[src/rtl/alu_issue_stage.sv]
// ALU issue stage: decodes an ALU class and funct fields into an ALU operation
// and buffers up to two operations (output register plus skid entry) in FIFO order.
module alu_issue_stage #(
    parameter int N = 64
) (
    input  logic         clk,
    input  logic         rst_n,
    input  logic         flush,
    input  logic         in_valid,
    output logic         in_ready,
    input  logic [1:0]   in_alu_op,
    input  logic [2:0]   in_funct3,
    input  logic         in_funct7b5,
    input  logic [N-1:0] in_a,
    input  logic [N-1:0] in_b,
    input  logic [4:0]   in_rd,
    output logic         out_valid,
    input  logic         out_ready,
    output logic [3:0]   out_op,
    output logic         out_cin,
    output logic [N-1:0] out_a,
    output logic [N-1:0] out_b,
    output logic [4:0]   out_rd,
    output logic         illegal_op,
    output logic [15:0]  issue_count
);

    localparam logic [3:0] OP_AND  = 4'b0000;
    localparam logic [3:0] OP_OR   = 4'b0001;
    localparam logic [3:0] OP_ADD  = 4'b0010;
    localparam logic [3:0] OP_SUB  = 4'b0110;
    localparam logic [3:0] OP_SLT  = 4'b0111;
    localparam logic [3:0] OP_NOR  = 4'b1100;
    localparam logic [3:0] OP_NAND = 4'b1101;

    logic [3:0]   w_op;
    logic         w_cin;
    logic         w_legal;
    logic         w_acc;
    logic         w_push;
    logic         w_drain;
    logic         w_next_full;

    logic         r_out_valid;
    logic [3:0]   r_out_op;
    logic [N-1:0] r_out_a;
    logic [N-1:0] r_out_b;
    logic [4:0]   r_out_rd;
    logic         r_skid_valid;
    logic [3:0]   r_skid_op;
    logic [N-1:0] r_skid_a;
    logic [N-1:0] r_skid_b;
    logic [4:0]   r_skid_rd;
    logic         r_in_ready;
    logic         r_illegal;
    logic [15:0]  r_issue_count;

    always_comb begin
        w_op    = OP_ADD;
        w_legal = 1'b1;
        case (in_alu_op)
            2'b00: w_op = OP_ADD;
            2'b01: w_op = OP_SUB;
            2'b10: begin
                if (!in_funct7b5) begin
                    case (in_funct3)
                        3'b000:  w_op = OP_ADD;
                        3'b111:  w_op = OP_AND;
                        3'b110:  w_op = OP_OR;
                        3'b010:  w_op = OP_SLT;
                        default: w_legal = 1'b0;
                    endcase
                end else begin
                    case (in_funct3)
                        3'b000:  w_op = OP_SUB;
                        3'b110:  w_op = OP_NOR;
                        3'b111:  w_op = OP_NAND;
                        default: w_legal = 1'b0;
                    endcase
                end
            end
            default: begin
                case (in_funct3)
                    3'b000:  w_op = OP_ADD;
                    3'b111:  w_op = OP_AND;
                    3'b110:  w_op = OP_OR;
                    3'b010:  w_op = OP_SLT;
                    default: w_legal = 1'b0;
                endcase
            end
        endcase
    end

    // Carry-in is a pure function of the operation, so it is not stored.
    always_comb begin
        w_cin = (r_out_op == OP_SUB) || (r_out_op == OP_SLT) || (r_out_op == OP_NAND);
    end

    assign w_acc   = in_valid && r_in_ready;
    assign w_push  = w_acc && w_legal;
    assign w_drain = r_out_valid && out_ready;

    // The skid entry is only ever filled while the output register is held.
    assign w_next_full = (r_skid_valid && !w_drain) ||
                         (r_out_valid && !r_skid_valid && !w_drain && w_push);

    always_ff @(posedge clk) begin
        if (!rst_n) begin
            r_out_valid   <= 1'b0;
            r_out_op      <= '0;
            r_out_a       <= '0;
            r_out_b       <= '0;
            r_out_rd      <= '0;
            r_skid_valid  <= 1'b0;
            r_skid_op     <= '0;
            r_skid_a      <= '0;
            r_skid_b      <= '0;
            r_skid_rd     <= '0;
            r_in_ready    <= 1'b1;
            r_illegal     <= 1'b0;
            r_issue_count <= '0;
        end else if (flush) begin
            r_out_valid  <= 1'b0;
            r_skid_valid <= 1'b0;
            r_in_ready   <= 1'b1;
            r_illegal    <= 1'b0;
        end else begin
            r_illegal  <= w_acc && !w_legal;
            r_in_ready <= !w_next_full;
            if (w_drain) begin
                r_issue_count <= r_issue_count + 16'd1;
            end
            if (r_skid_valid) begin
                if (w_drain) begin
                    r_out_op     <= r_skid_op;
                    r_out_a      <= r_skid_a;
                    r_out_b      <= r_skid_b;
                    r_out_rd     <= r_skid_rd;
                    r_skid_valid <= 1'b0;
                end
            end else if (r_out_valid && !w_drain) begin
                if (w_push) begin
                    r_skid_op    <= w_op;
                    r_skid_a     <= in_a;
                    r_skid_b     <= in_b;
                    r_skid_rd    <= in_rd;
                    r_skid_valid <= 1'b1;
                end
            end else begin
                r_out_valid <= w_push;
                if (w_push) begin
                    r_out_op <= w_op;
                    r_out_a  <= in_a;
                    r_out_b  <= in_b;
                    r_out_rd <= in_rd;
                end
            end
        end
    end

    assign in_ready    = r_in_ready;
    assign out_valid   = r_out_valid;
    assign out_op      = r_out_valid ? r_out_op : 4'b0000;
    assign out_cin     = r_out_valid && w_cin;
    assign out_a       = r_out_a;
    assign out_b       = r_out_b;
    assign out_rd      = r_out_rd;
    assign illegal_op  = r_illegal;
    assign issue_count = r_issue_count;

endmodule

[config.mk]
export PLATFORM = ihp-sg13g2
export DESIGN_NAME = alu_issue_stage
export DESIGN_NICKNAME = d
export VERILOG_FILES = /design/src/rtl/alu_issue_stage.sv
export SDC_FILE = /design/constraint.sdc
export NUM_CORES = 1
export LEC_CHECK = 0
export ABC_AREA = 1
export BUFFER_PORTS_ARGS = -buffer_cell sg13g2_buf_2
export CORE_MARGIN = 22
export CORE_UTILIZATION = 59
export DETAILED_ROUTE_END_ITERATION = 6
export GPL_ROUTABILITY_DRIVEN = 1
export MAX_ROUTING_LAYER = Metal4
export PLACE_DENSITY = 0.9
export SLEW_MARGIN = 10
export SYNTH_ARGS = -nofsm -noshare
export SYNTH_HDL_FRONTEND = slang
export SYNTH_SLANG_ARGS = --single-unit
[constraint.sdc]
create_clock -name clk -period 4.2 [get_ports clk]
set_input_delay 0.84 -clock clk [delete_from_list [all_inputs] [get_ports clk]]
set_output_delay 0.84 -clock clk [all_outputs]
set_load 0.03 [all_outputs]
* After elaboration in Yosys (flattened, before gate mapping)
Cells that the tools add are included.
Operators by class: equality and inequality tests 10, muxes and demuxes 29, divide/modulo/power cells 0, add/sub/neg operators 1, reduce and logical (&&, ||, !) cells 28, magnitude comparators 0, shift operators 0, bitwise logic cells 4, $mul 0
Operator list (number):
- 64-bit two-way mux | 8
- 4-bit two-way mux | 6
- 4-bit one-hot mux with 3 select lines | 2
- 5-bit two-way mux | 4
- 16-bit by 1-bit adder with 16-bit output, second input constant | 1
- 1-bit logical AND | 10
- 3-bit one-hot mux with 3 select lines | 1
- 4-bit by 3-bit == test with 1-bit output, second input constant | 2
- 4-bit AND reduction | 2
- 1-bit two-way mux | 7
- 3-bit == test, second input constant | 2
- 4-bit == test, second input constant | 1
- 1-bit logical NOT | 4
- 2-bit inequality test, second input constant | 2
- 1-bit NOT | 4
- 2-bit AND reduction | 2
- 2-bit OR reduction | 2
- 4-bit OR reduction | 1
- 3-bit by 2-bit == test with 1-bit output, second input constant | 1
- 3-bit logical NOT | 1
- 1-bit logical OR | 3
- 3-bit OR reduction | 1
- 2-bit by 1-bit == test with 1-bit output, second input constant | 1
- 2-bit == test, second input constant | 1
- other kinds (3) | 3
Storage, ports and cells: register bits 294, output and inout bits 157, latch bits 0, memory bits (read-only) 0, RAM bits 0, word-level logic and storage cells 85, memories 0, input bits 144

* Depth between registers and ports, before layout
Gate-level depths: netlist (run 1).
depth in word-level cells 9, gate-level depth with buffers 12, gate-level depth less buffers 10

* Worst setup path after synthesis (run 1)
No wires, ideal clock.
path kind input to register, start point input port in_funct3[1], end point register r_skid_a[28], data required time 4076 ps, slack 2109 ps, buffers on the path 4, cell stages on the path 12, setup time 124 ps, data arrival time 1967 ps, path through buf_1 nor3_1 a21oi_1 o21ai_1 and3_1 nand2_1 nor3_1 buf_2 buf_4 buf_1 o21ai_1 a21oi_1
Between the ends: cells in the longest elaborated chain, start to end 7, elaborated cells between the ends (all ways) 12, classes of those cells eq/ne: 3; mux: 4; reduce/logical: 5
RTL lines:
- start: declaration | RTL line 12 | input logic [2:0] in_funct3,
- 3-bit by 2-bit == test with 1-bit output, or another cell as far along | RTL line 66, 83
- 4-bit OR reduction (no line) or 3-bit OR reduction (tied branches)
- 1-bit two-way mux (on tied branches) | RTL line 66, 83, 74
- 1-bit two-way mux | RTL line 65 | if (!in_funct7b5) begin
- 1-bit one-hot mux with 2 select lines * | RTL line 61 | case (in_alu_op)
- 1-bit logical AND * | RTL line 100 | assign w_push = w_acc && w_legal;
- 4-bit AND reduction (no line) *
- end signal: assignment | RTL line 144 | r_skid_a <= in_a;
- end: declaration | RTL line 51 | logic [N-1:0] r_skid_a;
Mark *: on every way between the ends. The rest lies on a longest branch, timed or not. A chain may end at the register's enable or synchronous reset.

* Worst setup path in the final report (run 1)
start point input port in_funct3[1], end point register r_out_a[25] (netlist: out_a[25])
Between the ends: cells in the longest elaborated chain, start to end 8, elaborated cells between the ends (all ways) 13, classes of those cells eq/ne: 3; mux: 4; reduce/logical: 6
RTL lines:
- 3-bit by 2-bit == test with 1-bit output, or another cell as far along | RTL line 66, 83
- 4-bit OR reduction (no line) or 3-bit OR reduction (tied branches)
- 1-bit two-way mux (on tied branches) | RTL line 66, 83, 74
- 1-bit two-way mux | RTL line 65
- 1-bit one-hot mux with 2 select lines * | RTL line 61
- 1-bit logical AND * | RTL line 100
- 2-bit nonzero test (no line) *
- 4-bit AND reduction (no line) *
- end signal: assignment | RTL line 136 | r_out_a <= r_skid_a;
- end signal: assignment | RTL line 153 | r_out_a <= in_a;
- end: declaration | RTL line 46 | logic [N-1:0] r_out_a;
Marks and branches as above.

==> results of run 1 <==
==> worst max path at each step <==
stage | startpoint | end | slack [ns] | cells after the start
after CTS | in_funct3[1] | out_a[15] | 1.69 | 13
after detailed placement | in_funct3[1] | out_b[12] | 1.44 | 14
after floorplan | in_funct3[1] | r_skid_a[28] | 2.11 | 12
after global routing | in_funct3[1] | out_a[25] | 1.52 | 14
final | in_funct3[1] | out_a[25] | 1.65 | 14
after global placement | in_funct3[1] | out_a[25] | 1.55 | 14
==> logic make-up (layout without fill, tap and decap cells) <==
group | count (synthesis) | count (layout) | synth area share [%]
AOI/OAI and AO/OA | 696 | 696 | 26.0
DFF | 294 | 294 | 59.3
other | 1 | 294 | 0.0299
buffers and inverters | 285 | 699 | 7.65
and+or+nand+nor | 218 | 218 | 7.03
==> per-stage QoR <==
| stage | area (um2) | setup WS (ns) | std cells | power, W |
|---|---|---|---|---|
| 3_3_place_gp | 29600 | 1.55 | 2151 | 0.00442 |
| 5_1_grt | 31600 | 1.52 | 2201 | 0.00691 |
| 4_1_cts | 31600 | 1.69 | 2201 | 0.00677 |
| 2_1_floorplan | 26400 | 2.11 | 1787 | 0.00424 |
| 6_report | 31600 | 1.65 | 2201 | 0.00677 |
| 3_5_place_dp | 29600 | 1.44 | 2151 | 0.00444 |
==> where the power goes <==
group	internal (W)	switching, W
Combinational	0.000145	0.000314
Sequential	0.00392	0.0000430
Clock	0.00154	0.000807
Total	0.00560	0.00116
==> cell usage in the layout, fill, tap and decap left out <==
| cell | Yosys | layout |
|---|---|---|
| buf_16 | 1 | 40 |
| nand3_1 | 7 | 7 |
| nand4_1 | 2 | 2 |
| tiehi | 1 | 294 |
| nand2b_2 | 1 | 1 |
| inv_2 | 0 | 1 |
| inv_1 | 160 | 160 |
| and3_1 | 3 | 3 |
| buf_2 | 19 | 303 |
| nor2b_2 | 1 | 1 |
| a21oi_1 | 416 | 416 |
| buf_1 | 104 | 183 |
| dfrbpq_1 | 294 | 294 |
| nand2_2 | 1 | 1 |
| nor2_1 | 154 | 154 |
| o21ai_1 | 279 | 279 |
| a22oi_1 | 1 | 1 |
| buf_8 | 0 | 11 |
| nor2b_1 | 6 | 6 |
| buf_4 | 1 | 1 |
| nor2_2 | 2 | 2 |
| and2_1 | 3 | 3 |
| nand2b_1 | 2 | 2 |
| nand2_1 | 19 | 19 |
| nor3_2 | 2 | 2 |
| nor3_1 | 15 | 15 |
==> worst max-delay path, delay by kind of cell <==
family,cells,cell delay (ns)
compound gates,4,0.33
simple gates,4,0.47
buf+inv,6,1.08
==> registers in the layout, summed over array words and instances (netlist names) <==
| register | cells |
|---|---|
| r_skid_rd | 5 |
| r_skid_a | 64 |
| r_skid_valid | 1 |
| r_skid_op | 4 |
| out_rd | 5 |
| r_skid_b | 64 |
| r_out_op | 4 |
| out_valid | 1 |
| out_b | 64 |
| illegal_op | 1 |
| in_ready | 1 |
| out_a | 64 |
| issue_count | 16 |
==> area by class of cell <==
class                   instances  area share [%]
flip-flops and latches        294            45.6
multi-input cells             914            25.4
repair buffers                489            13.1
tie cells                     294            6.75
clock buffers                  49            6.41
inverters                     160            2.76
clock inverters                 1          0.0230
==> metal layers <==
layer	part of all wire (%)	GRT usage, %
Metal4	6.0	0.733
Metal5	0	-
Metal2	55	32.4
Metal3	39	16.3
==> results.cfg, run 1 <==
[outcome]
status = completed

[floorplan]
dieHeight_um = 247
fp-row-count = 53
nWellTaps = 0
die_w_um = 247
die_area_um2 = 61000
ioPinCount = 301
coreArea_um2 = 40600
start_util_pct = 59.9

[detailed_routing]
wl_metal4_um = 3420
drc = 0
metal3_length_um = 22000
ant_nets = 0
drtPass1Iterations = 5
viasPerCell = 5.77
vias = 12700
wl_per_cell_um = 25.8
wl_metal2_um = 31400
wl_um = 56800
drt-initial-drc-count = 1039

[global_routing]
grt_first_pass_wirelength_um = 86200
grt_max_degree = 9
grt_pass1_vias = 12400
antenna_found_initial = 0
grt_overflow_total = 0
grt_util_all_layers_pct = 16.5

[final_layout]
antennaDiodeCount = 0
area_growth_pct = 30.1
utilization_pct = 77.9
multiInputGateArea_um2 = 8020
nNetsFinal = 2343
seq_area_um2 = 14400
drive_above_1_share_pct = 16.5
nFillCells = 1558

[critical_path]
critical_path.most_common_cell = buf_1
rr_startpoint = r_skid_valid
r2r_slack_ns = 2.32
crit_arrival_ns = 2.72
path_max_fanout = 8
crit_path_max_incr_delay_ns = 0.24
rr_endpoint = out_a[25]
crit_slowest_cell = inv_1
crit_type = primary input to flip-flop
reg2reg_depth = 10
critPathLaunchType = primary input
critPathCaptureType = flip-flop
worstPathCellList = buf_2 > nor3_1 > a21oi_1 > o21ai_1 > and3_1 > nand2b_1 > nand2_1 > inv_1 > buf_1 > buf_1 > buf_1 > buf_1 > o21ai_1 > a21oi_1
cp.required_ns = 4.37

[timing]
max_freq_mhz = 392
hold_viol = 0
drv_slew = 0
relSlewSlack_pct = 85.8
rsz0062_at_grt = no
drv_fanout = 0
skew_ns = 0.00814
period_needed_ns = 2.55
hold_slack_ns = 0.304
setup_viol = 0
timing.final.crit_share_pct = 60.7
worst-slew-pin-transition_ns = 0.355
finalSetupTns_ns = 0

[flow_run]
cap_violations = 0

[placement]
gp_congestion = 0.714
dp_hpwl_um = 44800
port_buffers = 300

[clocking]
clkTransAtPathRegs_ns = 0.02
cts_tree = built
cts_resized = 0
cts_setup_buffers = 0
clk_latency_ns = 0.30
clock_sinks = 294
holdBufCountCts = 0
clock_path_buffers = 3
cts_root_buf = buf_8
cts_buffers = 46
htreeDepth = 3

[synth]
yosysUniqueCellTypes = 24
synth_area_um2 = 24300
yosys_most_used_dff = dfrbpq_1
synth_area_leaders = dfrbpq_1 59%, a21oi_1 16%, o21ai_1 10%
synthCells = 1494
synth_most_common_cell = a21oi_1
ys_seq_area_share_pct = 59.3
syn_area_per_cell_um2 = 16.3
synth.largest_area_cell = dfrbpq_1
ys_ff_latch = 294
yosysWarnings = 1
synth_top_area_share_pct = 59.3
ys_top_cells_by_count = 416 x a21oi_1, 294 x dfrbpq_1, 279 x o21ai_1

[hold_path]
worstHoldPathCells = 2
holdCritStartpoint = r_skid_op[1]
min_to = r_skid_op[1]
hp-class = flip-flop to flip-flop

[pwr]
p_per_area_nw_per_um2 = 214
peakVddDrop_mv = 5.14
p_leak_nw = 793
Note: power is estimated with default switching activity, not from simulation.
==> run 2: changes to the inputs <==
--- a/config.mk
+++ b/config.mk
@@ -8,11 +8,11 @@
 export ABC_AREA = 1
 export BUFFER_PORTS_ARGS = -buffer_cell sg13g2_buf_2
 export CORE_MARGIN = 22
-export CORE_UTILIZATION = 59
+export CORE_UTILIZATION = 50
 export DETAILED_ROUTE_END_ITERATION = 6
 export GPL_ROUTABILITY_DRIVEN = 1
 export MAX_ROUTING_LAYER = Metal4
-export PLACE_DENSITY = 0.9
+export PLACE_DENSITY = 0.82
 export SLEW_MARGIN = 10
 export SYNTH_ARGS = -nofsm -noshare
 export SYNTH_HDL_FRONTEND = slang
==> constraint.sdc (replaced) <==
create_clock -name clk -period 2 [get_ports clk]
set_input_delay 0.4 -clock clk [delete_from_list [all_inputs] [get_ports clk]]
set_output_delay 0.4 -clock clk [all_outputs]
set_load 0.03 [all_outputs]
==> run 2 against run 1 <==
Sequential share of layout area fell by 0.80 points; sequential cell count did not move; global-route usage fell by 2.5 points; highest routed layer unchanged; worst setup slack got worse by 1.4 ns; largest power group unchanged; combinational power rose by 120%; count of clock-buffer cells in the layout did not move; hold slack got worse by 0.029 ns; die area rose by 15%.
==> results.cfg, run 2 (synthesis results as in run 1) <==
[critical_path]
rr_endpoint = out_a[60]
path_max_fanout = 8
crit_arrival_ns = 1.94
critPathCaptureType = flip-flop
reg2reg_depth = 12
rr_startpoint = out_valid
critPathLaunchType = primary input
cp.required_ns = 2.17
r2r_slack_ns = 0.36
crit_type = primary input to flip-flop

[floorplan]
dieHeight_um = 264
fp-row-count = 58
start_util_pct = 50.3
coreArea_um2 = 48300
nWellTaps = 0
die_area_um2 = 69900
die_w_um = 264
ioPinCount = 301

[clocking]
holdBufCountCts = 0
cts_resized = 0
clk_latency_ns = 0.30
clock_path_buffers = 3
cts_tree = built
clkTransAtPathRegs_ns = 0.02
htreeDepth = 3
cts_root_buf = buf_8
cts_buffers = 46
clock_sinks = 294
cts_setup_buffers = 0

[final_layout]
multiInputGateArea_um2 = 8020
drive_above_1_share_pct = 18.1
area_growth_pct = 32.4
layout.cells.most_common = a21oi_1
seq_area_um2 = 14400
layout_common_cells = 416 x a21oi_1, 328 x buf_2, 294 x dfrbpq_1, 294 x tiehi, 279 x o21ai_1
final_area_um2 = 32200
nNetsFinal = 2380
utilization_pct = 66.6
nFillCells = 2327
antennaDiodeCount = 0

[hold_path]
worstHoldPathCells = 3
holdCritStartpoint = in_valid
min_to = illegal_op
hp-class = primary input to flip-flop

[global_routing]
grt_first_pass_wirelength_um = 84100
grt_max_degree = 9
grt_pass1_vias = 12500
antenna_found_initial = 0
grt_util_all_layers_pct = 14.0
grt_overflow_total = 0

[timing]
rsz0062_at_grt = no
drv_fanout = 0
worst_slack_ns = 0.225
relSlewSlack_pct = 90.2
worst-slew-pin-transition_ns = 0.246
max_freq_mhz = 563
hold_viol = 0
skew_ns = 0.00490
timing.final.crit_share_pct = 88.7
drv_slew = 0
setup_viol = 0
finalSetupTns_ns = 0
period_needed_ns = 1.77

[pwr]
peakVddDrop_mv = 19.6
p_leak_nw = 1220
p_per_area_nw_per_um2 = 443

[placement]
placed_area_um2 = 30100
port_buffers = 300
pre_cts_ws_ns = -0.0767
dp_hpwl_um = 44100
gp_congestion = 0.685

[outcome]
status = completed

[detailed_routing]
vias = 12400
drt-initial-drc-count = 628
drtPass1Iterations = 4
wl_um = 55300
viasPerCell = 5.56
ant_nets = 0
wl_metal4_um = 2430
drc = 0
wl_per_cell_um = 24.7
metal3_length_um = 21900
wl_metal2_um = 31000

[flow_run]
cap_violations = 0
[run 2: report_power, final]
group	internal [W]	switching, W	total [W]
combinational	0.000340	0.000655	0.000995
clock	0.00323	0.00171	0.00494
sequential	0.00823	0.0000859	0.00832
total	0.0118	0.00245	0.0143
[run 2: through the flow]
| step | hold WS [ns] | total power (W) | std cells |
|---|---|---|---|
| floorplan | 0.266 | 0.00891 | 1787 |
| global placement | 0.276 | 0.00932 | 2185 |
| detailed placement | 0.279 | 0.00936 | 2188 |
| CTS | 0.248 | 0.0143 | 2238 |
| global route | 0.242 | 0.0146 | 2238 |
| finish | 0.275 | 0.0143 | 2238 |
[run 2: layer usage]
layer	global-route usage [%]	share of wire [%]	up-vias
Metal3	14.4	40	363
Metal5	-	0	-
Metal4	0.376	4.4	0
Metal1	-	-	6470
Metal2	27.1	56	5600
[run 2: area by class of cell]
cell class                      instances  area share [%]
Inverter                              160            2.71
Multi-Input combinational cell        914            24.9
Sequential cell                       294            44.8
Clock buffer                           49            6.30
Tie cell                              294            6.63
Clock inverter                          1          0.0226
Timing Repair Buffer                  526            14.6
[run 2: worst max-delay path by stage]
stage | to | slack, ns | start | depth (start not counted)
5_1_grt | r_skid_b[60] | 0.08 | in_funct3[0] | 13
3_3_place_gp | r_skid_b[7] | 0.06 | in_funct3[1] | 12
6_report | out_a[60] | 0.23 | in_alu_op[1] | 14
2_1_floorplan | r_skid_a[28] | 0.35 | in_funct3[1] | 12
4_1_cts | r_skid_b[60] | 0.24 | in_alu_op[1] | 13
3_5_place_dp | r_skid_b[60] | -0.08 | in_alu_op[0] | 13
[run 2: critical path: stages]
cell and delay (ns):
buf_2 0.08, nand2b_1 0.06, nor2_1 0.07, o21ai_1 0.16
and3_1 0.16, nand2b_1 0.09, nand2_1 0.09, inv_1 0.11
buf_8 0.12, buf_4 0.13, buf_8 0.08, buf_1 0.16
o21ai_1 0.13, a21oi_1 0.10
==> run 3: changes to the inputs <==
--- a/config.mk
+++ b/config.mk
@@ -5,10 +5,9 @@
 export SDC_FILE = /design/constraint.sdc
 export NUM_CORES = 1
 export LEC_CHECK = 0
-export ABC_AREA = 1
 export BUFFER_PORTS_ARGS = -buffer_cell sg13g2_buf_2
 export CORE_MARGIN = 22
-export CORE_UTILIZATION = 50
+export CORE_UTILIZATION = 51
 export DETAILED_ROUTE_END_ITERATION = 6
 export GPL_ROUTABILITY_DRIVEN = 1
 export MAX_ROUTING_LAYER = Metal4
==> run 3 against run 2 <==
Sequential cell count is the same; via count is 6.5% lower; register-to-register slack about the same; largest power group unchanged; critical path type is now flip-flop to flip-flop; core utilization down 1.6 points; largest cell class unchanged; global-route usage decreased by 1.0 points; clock skew grew 0.0049 ns; clock power is essentially flat; critical path depth is 7 lower; cell count down 2.0%; maximum frequency is 7.4% higher; non-clock buffer count decreased by 35.
==> results.cfg, run 3 <==
[final_layout]
seq_area_um2 = 14400
multiInputGateArea_um2 = 10900
layout.cells.most_common = buf_2
layout_common_cells = 320 x buf_2, 294 x dfrbpq_1, 294 x tiehi
area_growth_pct = 25.3
final_area_um2 = 33900
nFillCells = 2516
nNetsFinal = 2336
drive_above_1_share_pct = 21.9
stdcell_count = 2194
antennaDiodeCount = 0

[timing]
max_freq_mhz = 605
timing.final.crit_share_pct = 82.6
drv_slew = 0
period_needed_ns = 1.65
relSlewSlack_pct = 88.4
hold_slack_ns = 0.274
drv_fanout = 0
skew_ns = 0.00983
worst_slack_ns = 0.347
rsz0062_at_grt = no
hold_viol = 0
worst-slew-pin-transition_ns = 0.292
finalSetupTns_ns = 0
setup_viol = 0

[floorplan]
ioPinCount = 301
dieHeight_um = 274
nWellTaps = 0
start_util_pct = 51.9
die_area_um2 = 75300
coreArea_um2 = 52100
die_w_um = 274
fp-row-count = 60

[critical_path]
crit_start = r_skid_valid
reg2reg_depth = 7
critical_path.most_common_cell = buf_1
crit_path_end = out_b[48]
crit_path_max_incr_delay_ns = 0.29
critPathCaptureType = flip-flop
worstPathCellList = buf_1 > buf_2 > buf_1 > buf_1 > mux2_1 > nor2_1 > nor3_1
crit_slowest_cell = dfrbpq_1
crit_arrival_ns = 1.83
path_max_fanout = 8
rr_startpoint = r_skid_valid
r2r_slack_ns = 0.35
critPathLaunchType = flip-flop
rr_endpoint = out_b[48]
crit_type = flip-flop to flip-flop
cp.required_ns = 2.18

[synth]
synth.largest_area_cell = dfrbpq_1
syn_area_per_cell_um2 = 18.3
yosysUniqueCellTypes = 33
ys_ff_latch = 294
ys_seq_area_share_pct = 53.2
ys_top_cells_by_count = 294 x dfrbpq_1, 154 x nor2_1, 148 x nand2_1
yosys_most_used_dff = dfrbpq_1
synth_most_common_cell = dfrbpq_1
synth_area_leaders = dfrbpq_1 53%, mux2_1 9.0%, a21oi_2 5.0%
synth_area_um2 = 27100
synthCells = 1477
synth_top_area_share_pct = 53.2
yosysWarnings = 1

[pwr]
power_frac_clock_pct = 34.7
swShare_pct = 16.9
p_per_area_nw_per_um2 = 421
power.net_switching_w = 0.00241
p_leak_nw = 1360
p_seq_share_pct = 58.0
combPwrFrac_pct = 7.4
p_int_w = 0.0119
peakVddDrop_mv = 6.15

[hold_path]
hp-class = primary input to flip-flop

[clocking]
cts_root_buf = buf_8
cts_resized = 0
cts_tree = built
clock_sinks = 294
cts_setup_buffers = 0
clkTransAtPathRegs_ns = 0.03
holdBufCountCts = 0
clock_path_buffers = 3
clk_latency_ns = 0.30
cts_buffers = 46
htreeDepth = 3

[detailed_routing]
ant_nets = 0
vias = 11600
drtPass1Iterations = 4
drc = 0
viasPerCell = 5.30
drt-initial-drc-count = 430
wl_um = 54900
wl_per_cell_um = 25.0

[flow_run]
cap_violations = 0

[global_routing]
grt_overflow_total = 0
grt_max_degree = 9
grt_util_all_layers_pct = 13.0
antenna_found_initial = 0
grt_first_pass_wirelength_um = 84900
grt_pass1_vias = 12500

[placement]
dp.cells = 2144
pre_cts_ws_ns = 0.0965
gp_congestion = 0.739
placed_area_um2 = 31900
port_buffers = 300
dp_hpwl_um = 44300

[outcome]
status = completed
run 3: cell count changes after synthesis, moves of 121 or more:
| cell | before | now |
|---|---|---|
| nor2b_1 | 6 | 138 |
| inv_1 | 160 | 9 |
| a21oi_1 | 416 | 48 |
| nand2_1 | 19 | 148 |
| nor3_1 | 15 | 136 |
| o21ai_1 | 279 | 4 |
| mux2_1 | 0 | 135 |
| nand2b_1 | 2 | 143 |
run 3: worst max-delay path: cells and delay by family (launching register included):
family / cells / cell delay (ns)
buffers and inverters: 4 / 0.90
DFF: 1 / 0.29
muxes: 1 / 0.21
and+or+nand+nor: 2 / 0.13
run 3: cell type report:
type / count / area share (%)
flip-flops and latches: 294 / 42.5
clock buffers: 49 / 5.98
clock inverters: 1 / 0.0214
tie cells: 294 / 6.29
repair buffers: 491 / 12.8
multi-input cells: 1056 / 32.3
inverters: 9 / 0.144
run 3: power groups by stage:
stage               clock network (W)  logic [W]  registers, W
global placement                    0    0.00102       0.00834
floorplan                           0   0.000490       0.00849
finish                        0.00495    0.00105       0.00828
CTS                           0.00499    0.00105       0.00828
global route                  0.00520    0.00115       0.00829
detailed placement                  0    0.00104       0.00835
run 3: stage by stage:
step | util (%) | power, W
global route | 65.0 | 0.0146
finish | 65.0 | 0.0143
detailed placement | 61.1 | 0.00939
floorplan | - | 0.00898
global placement | 61.1 | 0.00936
CTS | 65.0 | 0.0143
run 3: how the worst min path moves through the flow:
| stage | to | cells after the start | slack [ns] | from |
|---|---|---|---|---|
| floorplan | r_out_op[2] | 2 | 0.26 | r_out_op[2] |
| global placement | r_out_op[2] | 2 | 0.28 | r_out_op[2] |
| detailed placement | r_out_op[2] | 2 | 0.28 | r_out_op[2] |
| CTS | r_skid_a[45] | 3 | 0.24 | in_a[45] |
| global route | r_skid_a[45] | 3 | 0.24 | in_a[45] |
| finish | r_skid_a[45] | 3 | 0.27 | in_a[45] |
run 3: logic make-up (layout without fill, tap and decap cells):
kind of cell,count (synthesis),in the layout,share of synthesized area [%]
flops,294,294,53.2
mux,135,135,9.05
compound gates,151,151,7.03
buf+inv,126,550,6.37
other cells,1,294,0.0268
simple gates,754,754,23.5
xor+xnor,16,16,0.858
run 3: layer usage:
layer	GRT usage (%)	vias up	wire, um
Metal1	-	6267	-
Metal2	22.7	5243	29300
Metal3	15.5	119	25000
Metal4	0	0	677
Metal5	-	-	0
